--- src/rtl/seg7_scan.sv ---
// Four-digit multiplexed 7-segment scanner with frame-synchronous BCD snapshots.
// Optional leading-zero blanking is enabled by defining SEG7_SCAN_LZB_EN.
module seg7_scan #(
    parameter int unsigned SCAN_DIV = 50000
) (
    input  logic       clk,
    input  logic       reset,
    input  logic       en,
    input  logic [3:0] bcd0,
    input  logic [3:0] bcd1,
    input  logic [3:0] bcd2,
    input  logic [3:0] bcd3,
    output logic [6:0] seg_out,
    output logic [3:0] dig_out
);

    localparam logic [15:0] CntMax   = 16'(SCAN_DIV - 1);
    localparam logic [6:0]  SegDark  = 7'b1111111;
    localparam logic [3:0]  DigDark  = 4'b1111;

    logic [15:0]     cnt_q, cnt_d;
    logic            tick;
    logic [1:0]      idx_q, idx_d;
    logic [3:0][3:0] snap_q, snap_d;
    logic [6:0]      seg_d;
    logic [3:0]      dig_d;
    logic [3:0]      cur_digit;
    logic            blank;

    // Active-low segment pattern {g,f,e,d,c,b,a}; non-decimal codes show a dash.
    function automatic logic [6:0] decode(input logic [3:0] v);
        logic [6:0] s;
        case (v)
            4'd0:    s = 7'b1000000;
            4'd1:    s = 7'b1111001;
            4'd2:    s = 7'b0100100;
            4'd3:    s = 7'b0110000;
            4'd4:    s = 7'b0011001;
            4'd5:    s = 7'b0010010;
            4'd6:    s = 7'b0000010;
            4'd7:    s = 7'b1111000;
            4'd8:    s = 7'b0000000;
            4'd9:    s = 7'b0010000;
            default: s = 7'b0111111;
        endcase
        return s;
    endfunction

    // Prescaler, scan index and snapshot next-state.
    always_comb begin
        tick   = en && (cnt_q == CntMax);
        cnt_d  = cnt_q;
        idx_d  = idx_q;
        snap_d = snap_q;
        if (en) begin
            cnt_d = tick ? 16'd0 : cnt_q + 16'd1;
        end
        if (tick) begin
            idx_d = idx_q + 2'd1;
            // Capture on the wrap so a whole frame shows one consistent value set.
            if (idx_q == 2'd3) begin
                snap_d = {bcd3, bcd2, bcd1, bcd0};
            end
        end
    end

    always_comb begin
        cur_digit = snap_q[idx_q];
`ifdef SEG7_SCAN_LZB_EN
        case (idx_q)
            2'd3:    blank = (snap_q[3] == 4'd0);
            2'd2:    blank = (snap_q[3] == 4'd0) && (snap_q[2] == 4'd0);
            2'd1:    blank = (snap_q[3] == 4'd0) && (snap_q[2] == 4'd0) &&
                             (snap_q[1] == 4'd0);
            default: blank = 1'b0;
        endcase
`else
        blank = 1'b0;
`endif
    end

    // Output next-state: strobe follows idx_q, so outputs trail idx by one clk.
    always_comb begin
        seg_d = SegDark;
        dig_d = DigDark;
        if (en) begin
            dig_d = ~(4'b0001 << idx_q);
            seg_d = blank ? SegDark : decode(cur_digit);
        end
    end

    always_ff @(posedge clk or negedge reset) begin
        if (!reset) begin
            cnt_q   <= 16'd0;
            idx_q   <= 2'd0;
            snap_q  <= '0;
            seg_out <= SegDark;
            dig_out <= DigDark;
        end else begin
            cnt_q   <= cnt_d;
            idx_q   <= idx_d;
            snap_q  <= snap_d;
            seg_out <= seg_d;
            dig_out <= dig_d;
        end
    end

endmodule

--- config.mk ---
export PLATFORM = asap7
export DESIGN_NAME = seg7_scan
export DESIGN_NICKNAME = d
export VERILOG_FILES = /design/src/rtl/seg7_scan.sv
export SDC_FILE = /design/constraint.sdc
export NUM_CORES = 1
export LEC_CHECK = 0
export BUFFER_PORTS_ARGS = -buffer_cell BUFx2_ASAP7_75t_R
export CAP_MARGIN = 25
export CORE_AREA = 1.2 1.2 8.5 10.1
export CORNER = BC
export DETAILED_ROUTE_END_ITERATION = 12
export DIE_AREA = 0 0 9.7 11.3
export HOLD_SLACK_MARGIN = 5.0
export PLACE_DENSITY_LB_ADDON = 0.25
export SLEW_MARGIN = 20
export SYNTH_ARGS = -nofsm -noshare
export SYNTH_HDL_FRONTEND = slang
export SYNTH_SLANG_ARGS = --single-unit
--- constraint.sdc ---
# times in ps, capacitances in fF
create_clock -name clk -period 254 [get_ports clk]
set_clock_uncertainty 20 [all_clocks]
set_input_delay 50.8 -clock clk [delete_from_list [all_inputs] [get_ports clk]]
set_output_delay 50.8 -clock clk [all_outputs]
set_load 5 [all_outputs]
==> summary.txt, run 1 <==
Min path
  • Worst hold-check path type: in -> async

Critical path
  • Endpoint of the worst setup timing path: snap_q[15]
  • Crit start category: flip-flop
  • R2R cell count: 5
  • Worst reg2reg path endpoint: snap_q[15]
  • Critical path peak fanout: 32
  • Endpoint kind of the worst setup timing path: flip-flop
  • Timing startpoint of the critical path: cnt_q[1]
  • Arrival time of the worst setup path: 248 ps
  • Worst path required time: 261 ps
  • Category of the critical setup timing path: reg -> reg
  • Reg-to-Reg Start: cnt_q[1]
  • Reg2reg setup slack: 13 ps

Timing
  • Number of endpoints with negative hold slack in the final report: 0
  • Post-layout worst setup margin: 13.38 ps
  • Slew Viols, Final: 0
  • Sum of negative setup slack: 0 ps
  • Worst-Margin Slew: 120.4 ps
  • Setup repair after global routing missed its margin: false
  • Final setup vio count: 0
  • Max-slew headroom: 62.37%
  • Final clock period utilization by the worst path: 94.73%
  • Fmax: 4156 MHz
  • Final critical-path required period: 240.6 ps
  • Worst hold slack after final layout: 6.663 ps

Pwr
  • Share of power burned in the clock network: 19.6%
  • Switching power share of the total: 32.49%
  • Switching power: 213.4 uW
  • Leak: 0.02053 uW
  • Total power of the final layout: 656.9 uW
  • Design internal power: 443.4 uW
  • Logic pwr share: 31.5%
  • Total power per unit cell area: 15,930 nW/um^2
  • Part of the total power dissipated in sequential elements: 48.9%
  • Maximum resistive drop on vdd: 0.003132 V

Yosys
  • FF+latch count, synth: 45
  • Ranking of synthesized cells by area: DFFASRHQNx1_ASAP7_75t_R 51%, NAND2x1_ASAP7_75t_R 7.0%, OA21x2_ASAP7_75t_R 5.4%, INVx1_ASAP7_75t_R 3.8%, OA211x2_ASAP7_75t_R 3.1%
  • Yosys top cell by area: DFFASRHQNx1_ASAP7_75t_R
  • Area of the mapped netlist: 33.77 um^2
  • Proportion of netlist area held by the largest area contributor: 50.52%
  • Avg Synthesized Cell Area: 0.1501 um^2
  • Post-synthesis async set-or-reset flop share: 100.0%
  • Post-synthesis instance total: 225
  • Post-synthesis cell type count: 27
  • Synthesis Warnings: 1
  • Dominant synthesized flop cell: DFFASRHQNx1_ASAP7_75t_R
  • Sequential-to-total area share from yosys stat: 50.52%

Layout
  • Fraction of final layout cells sized beyond drive strength 1: 35.65%
  • Most frequent cells in the layout: 51 x BUFx2_ASAP7_75t_R, 45 x DFFASRHQNx1_ASAP7_75t_R, 45 x TIEHIx1_ASAP7_75t_R, 29 x INVx1_ASAP7_75t_R, 27 x NAND2x1_ASAP7_75t_R
  • Finished Core Util: 65.95%
  • Commonest non-fill, non-tap cell in the layout: BUFx2_ASAP7_75t_R
  • Number of fill cells in the layout: 349
  • Number of antenna diodes: 0
  • Final net count: 336
  • Area delta synth->final: 22.11%

Placed design
  • GP Congestion: 0.5280
  • Count of port buffers added during placement: 29
  • Worst slack at placement: 4.069 ps
  • Post-detailed-placement half-perimeter wirelength: 374.1 um

Global route
  • Number of global-route vias before repair: 2,057
  • Wire length of the first global-routing pass: 885 um
  • Largest net degree at the start of global routing: 35
  • Total global-route track usage: 6.019%
  • Total global routing overflow: 0

Die
  • Core region area: 62.52 um^2
  • Chip height: 11.30 um
  • Die boundary width: 9.700 um
  • Starting utilization of the core area: 54.01%
  • Site row count: 32
  • Boundary pin count: 30
  • Die area: 109.6 um^2

Job
  • Max-cap check violation count: 0

Clock network
  • Clock transition at the register clock pins on the worst setup and hold paths after CTS: 28 ps
  • Clock latency at the later pin of the worst-skew pair: 40 ps
  • Number of buffers inserted during clock tree synthesis: 5
  • Cell chosen for the clock root: BUFx2_ASAP7_75t_R
  • Clock Tree Buf Depth: 2
  • Clock tree from TritonCTS: built
  • Post-CTS repair timing setup buffer count: 0
  • # H-tree levels: 2
  • Sink count of the clock tree: 45

Detailed routing
  • M2 layer wirelength in the final routing: 201 um
  • Count of nets left with antenna violations after detail routing: 0
  • Via count: 2,194
  • Initial detailed-routing violation count: 37
  • Vias/cell: 5.759
  • M4 wire length: 32 um
  • Post-detailed-routing wire length: 505 um
  • Average detailed-routed wire length per instance: 1.325 um
  • First-pass iteration count of the detailed router: 3
  • Routed M3 length: 253 um
  • Uppermost layer routed: M5
  • Residual DRC: 0

Outcome
  • Outcome: complete, no violations
-- how the worst min path moves through the flow --
stage	startpoint	end	slack, ps	cells past startpoint
after floorplan	reset	dig_out[0]	5	0
after global placement	cnt_q[13]	cnt_q[13]	27	2
after detailed placement	cnt_q[13]	cnt_q[13]	28	2
after CTS	reset	cnt_q[13]	9	1
after global routing	reset	cnt_q[13]	8	1
final	reset	cnt_q[13]	7	1
-- per-layer routing --
| metal | vias to the layer above | GRT usage [%] |
|---|---|---|
| M1 | 884 | - |
| M2 | 1212 | 12.52 |
| M3 | 80 | 12.61 |
| M4 | 18 | 2.171 |
| M5 | 0 | 2.059 |
| M6 | 0 | 0 |
| M7 | - | 0 |
-- power groups by stage --
stage / registers [uW] / logic [uW] / clock network, uW
global route: 325 / 216 / 137
CTS: 322 / 207 / 132
detailed placement: 329 / 202 / 0
global placement: 328 / 199 / 0
floorplan: 331 / 154 / 0
finish: 321 / 207 / 129
-- worst max-delay path: stages (launching register included) --
cell	delay [ps]
DFFASRHQNx1_ASAP7_75t_R	55
OR5x1_ASAP7_75t_R	50
OR5x1_ASAP7_75t_R	38
BUFx6f_ASAP7_75t_R	21
NAND2x1_ASAP7_75t_R	14
OA21x2_ASAP7_75t_R	17
-- synthesized netlist by cell type, types with 2 or more instances --
cell / instances
AND2x2_ASAP7_75t_R: 4
AND3x1_ASAP7_75t_R: 4
AO21x1_ASAP7_75t_R: 8
AO221x1_ASAP7_75t_R: 2
BUFx2_ASAP7_75t_R: 5
BUFx3_ASAP7_75t_R: 7
BUFx6f_ASAP7_75t_R: 2
DFFASRHQNx1_ASAP7_75t_R: 45
INVx1_ASAP7_75t_R: 29
NAND2x1_ASAP7_75t_R: 27
NOR2x1_ASAP7_75t_R: 3
OA211x2_ASAP7_75t_R: 9
OA21x2_ASAP7_75t_R: 18
OAI21x1_ASAP7_75t_R: 9
OAI22x1_ASAP7_75t_R: 3
OR2x2_ASAP7_75t_R: 7
OR3x1_ASAP7_75t_R: 11
OR4x1_ASAP7_75t_R: 10
OR5x1_ASAP7_75t_R: 6
XNOR2x1_ASAP7_75t_R: 2
XNOR2x2_ASAP7_75t_R: 5
XOR2x2_ASAP7_75t_R: 4
-- registers in the layout (all words and copies together), names as in the netlist --
register	cells
seg_out	7
dig_out	4
cnt_q	16
snap_q	16
idx_q	2
-- final cells by class --
| class | count | area (um^2) | share of cell area (%) |
|---|---|---|---|
| sequential | 45 | 17.06 | 41.37 |
| multi-input combinational | 134 | 14.00 | 33.95 |
| timing repair buffer | 55 | 4.330 | 10.50 |
| tie | 45 | 1.968 | 4.774 |
| tap | 64 | 1.866 | 4.526 |
| inverter | 31 | 1.400 | 3.395 |
| clock buffer | 7 | 0.6124 | 1.485 |
-- per-stage QoR --
step	instances	instance area [um^2]
floorplan	269	35.69
global placement	358	39.45
detailed placement	358	39.45
CTS	381	41.23
global route	381	41.23
finish	381	41.23
-- kinds of logic (layout without fill, tap and decap cells) --
family                    count (synthesis)  after routing  synth area share [%]
DFF                                      45             45                 50.52
buffers and inverters                    45             93                 7.902
AOI/OAI and AO/OA                        50             50                 16.19
and+or+nand+nor                          73             73                 19.95
other                                     1             45                0.1295
xor gates and xnor gates                 11             11                 5.311
-- timing repair --
item / in CTS / in global routing
hold endpoints to repair: 16 / 0
setup endpoints to repair: 0 / 0
hold buffers: 16 / 0
resized for setup: 0 / 0
Note: power is estimated with default switching activity, not from simulation.
==> inputs of run 2 (changes only) <==
CORE_AREA = 1.2 1.2 9.7 11.6   (was 1.2 1.2 8.5 10.1)
DIE_AREA = 0 0 10.9 12.8   (was 0 0 9.7 11.3)
==> summary.txt, run 2 (synthesis gave the netlist of run 1 again) <==
Outcome
  • Outcome: complete, no violations

Layout
  • Final net count: 339 (+0.89%)
  • Area delta synth->final: 24.48%
  • Commonest non-fill, non-tap cell in the layout: BUFx2_ASAP7_75t_R
  • Number of fill cells in the layout: 459 (+32%)
  • Biggest registers after layout: cnt_q: 16 flops, snap_q: 16 flops, seg_out: 7 flops
  • Fraction of final layout cells sized beyond drive strength 1: 36.45% (+0.80 points)
  • Number of antenna diodes: 0 (unchanged)
  • Post-route cell area: 42.03 um^2 (+1.9%)
  • Most frequent cells in the layout: 52 x BUFx2_ASAP7_75t_R, 45 x DFFASRHQNx1_ASAP7_75t_R, 45 x TIEHIx1_ASAP7_75t_R, 29 x INVx1_ASAP7_75t_R, 27 x NAND2x1_ASAP7_75t_R

Die
  • Die boundary width: 10.90 um (+12%)
  • Chip height: 12.80 um (+13%)
  • Starting utilization of the core area: 40.12% (-14 points)
  • Die area: 139.5 um^2 (+27%)
  • Boundary pin count: 30 (unchanged)
  • Core region area: 84.16 um^2 (+35%)
  • Site row count: 37 (+16%)

Min path
  • Worst hold-check path type: in -> async

Pwr
  • Maximum resistive drop on vdd: 0.004763 V (+52%)
  • Logic pwr share: 29.9% (-1.6 points)
  • Switching power: 220.4 uW (+3.3%)
  • Part of the total power dissipated in sequential elements: 45.4% (-3.5 points)
  • Switching power share of the total: 31.27% (-1.2 points)
  • Share of power burned in the clock network: 24.7% (+5.1 points)
  • Design internal power: 484.4 uW (+9.2%)
  • Leak: 0.02097 uW (+2.2%)
  • Total power per unit cell area: 16,770 nW/um^2 (+5.2%)

Timing
  • Number of endpoints with negative hold slack in the final report: 0 (unchanged)
  • Sum of negative setup slack: 0 ps (unchanged)
  • Slew Viols, Final: 0 (unchanged)
  • Worst-Margin Slew: 111.8 ps (-8.592 ps)
  • Fmax: 4236 MHz (+1.9%)
  • Max-slew headroom: 65.06% (+2.7 points)
  • Final clock period utilization by the worst path: 92.95% (-1.8 points)
  • Final critical-path required period: 236.1 ps (-4.525 ps)
  • Setup repair after global routing missed its margin: false
  • Final setup vio count: 0 (unchanged)

Critical path
  • Reg2reg setup slack: 18 ps (+5 ps)
  • Critical Path Most Common Cell: OR5x1_ASAP7_75t_R
  • Peak per-stage delay on the critical path: 55 ps (about the same)
  • Critical path peak fanout: 32 (unchanged)
  • Crit start category: flip-flop
  • Worst path required time: 263 ps (+2 ps)
  • Cell-by-cell trace of the critical path: OR5x1, OR5x1, BUFx6f, NAND2x1, OA21x2
  • Arrival time of the worst setup path: 245 ps (-3 ps)
  • Slowest cell on crit path: DFFASRHQNx1_ASAP7_75t_R
  • Category of the critical setup timing path: reg -> reg
  • Count of buffering cells on the critical path with inverters included: 1 (unchanged)
  • CP top delay family: simple AND/OR/NAND/NOR gates
  • Endpoint kind of the worst setup timing path: flip-flop

Detailed routing
  • Average detailed-routed wire length per instance: 1.372 um (+3.5%)
  • First-pass iteration count of the detailed router: 3 (unchanged)
  • Via count: 2,228 (+1.5%)
  • Vias/cell: 5.641 (-2.0%)
  • Initial detailed-routing violation count: 43 (+16%)
  • Post-detailed-routing wire length: 542 um (+7.3%)
  • Count of nets left with antenna violations after detail routing: 0 (unchanged)
  • Residual DRC: 0 (unchanged)

Placed design
  • Total placed instance area: 39.77 um^2 (+0.81%)
  • Count of port buffers added during placement: 29 (unchanged)
  • GP Congestion: 0.4913 (-7.0%)
  • Post-detailed-placement half-perimeter wirelength: 399.4 um (+6.8%)

Clock network
  • Number of gates given a new drive strength after cts: 0 (unchanged)
  • Sink count of the clock tree: 45 (unchanged)
  • # H-tree levels: 2 (unchanged)
  • Post-CTS repair timing setup buffer count: 0 (unchanged)
  • Clock transition at the register clock pins on the worst setup and hold paths after CTS: 30 ps (+3 ps)
  • Clock latency at the later pin of the worst-skew pair: 42 ps (+2 ps)
  • Cell chosen for the clock root: BUFx2_ASAP7_75t_R
  • Clock tree from TritonCTS: built
  • Number of buffers inserted during clock tree synthesis: 5 (unchanged)
  • Clock Tree Buf Depth: 2 (unchanged)

Global route
  • Total global routing overflow: 0 (unchanged)
  • Total global-route track usage: 5.087% (-0.93 points)
  • Largest net degree at the start of global routing: 33 (-5.7%)
  • Wire length of the first global-routing pass: 944 um (+6.7%)
  • Number of global-route vias before repair: 2,083 (+1.3%)

Job
  • Max-cap check violation count: 0 (unchanged)
run 2: cell types whose count changed in the layout (fill, tap and decap cells not counted):
cell / change
BUFx12_ASAP7_75t_R: +1
BUFx2_ASAP7_75t_R: +1
BUFx3_ASAP7_75t_R: +2
BUFx6f_ASAP7_75t_R: -1
BUFx8_ASAP7_75t_R: +1
run 2: metal layers:
layer  vias up  track usage, %  wire length (um)
M1         891               -                 -
M2        1228           10.84               219
M3          94           10.32               271
M4          15           1.696                33
M5           0           1.978                18
M6           0               0                 0
M7           -               0                 0
run 2: timing repair:
action | CTS | global route
hold buffers | 17 | 1
setup endpoints to repair | 0 | 0
hold endpoints to repair | 26 | 1
run 2: power groups by stage:
stage | logic (uW) | registers, uW | clock network (uW)
floorplan | 154 | 331 | 0
global placement | 203 | 328 | 0
detailed placement | 205 | 327 | 0
CTS | 211 | 320 | 176
global route | 220 | 324 | 183
finish | 211 | 320 | 174
run 2: metrics by stage:
step	setup slack, ps	utilization, %	hold WS (ps)	instances	total power (uW)
global placement	9.897	47.26	26.78	369	530.7
global route	11.89	49.95	9.090	395	727.3
finish	17.91	49.95	10.34	395	704.8
CTS	18.10	49.86	6.812	394	707.1
floorplan	24.68	-	5.008	269	485.3
detailed placement	5.801	47.26	28.12	369	531.9
run 2: layout make-up:
cell class              instances  area [um^2]  share of cell area [%]
clock buffers                   8       0.9477                   2.255
inverters                      31        1.400                   3.330
multi-input cells             134        14.00                   33.30
flip-flops and latches         45        17.06                   40.58
well taps                      74        2.158                   5.134
tie cells                      45        1.968                   4.683
repair buffers                 58        4.505                   10.72
run 2: path summary, 6_finish.rpt:
kind	start	to	cells past startpoint
hold reg to reg	cnt_q[13]	cnt_q[13]	2
setup / recovery	cnt_q[1]	snap_q[11]	5
setup reg to reg	cnt_q[1]	snap_q[11]	5
min in group clk	bcd3[0]	snap_q[12]	3
hold / removal	reset	snap_q[7]	2
max in group asynchronous	reset	cnt_q[5]	3
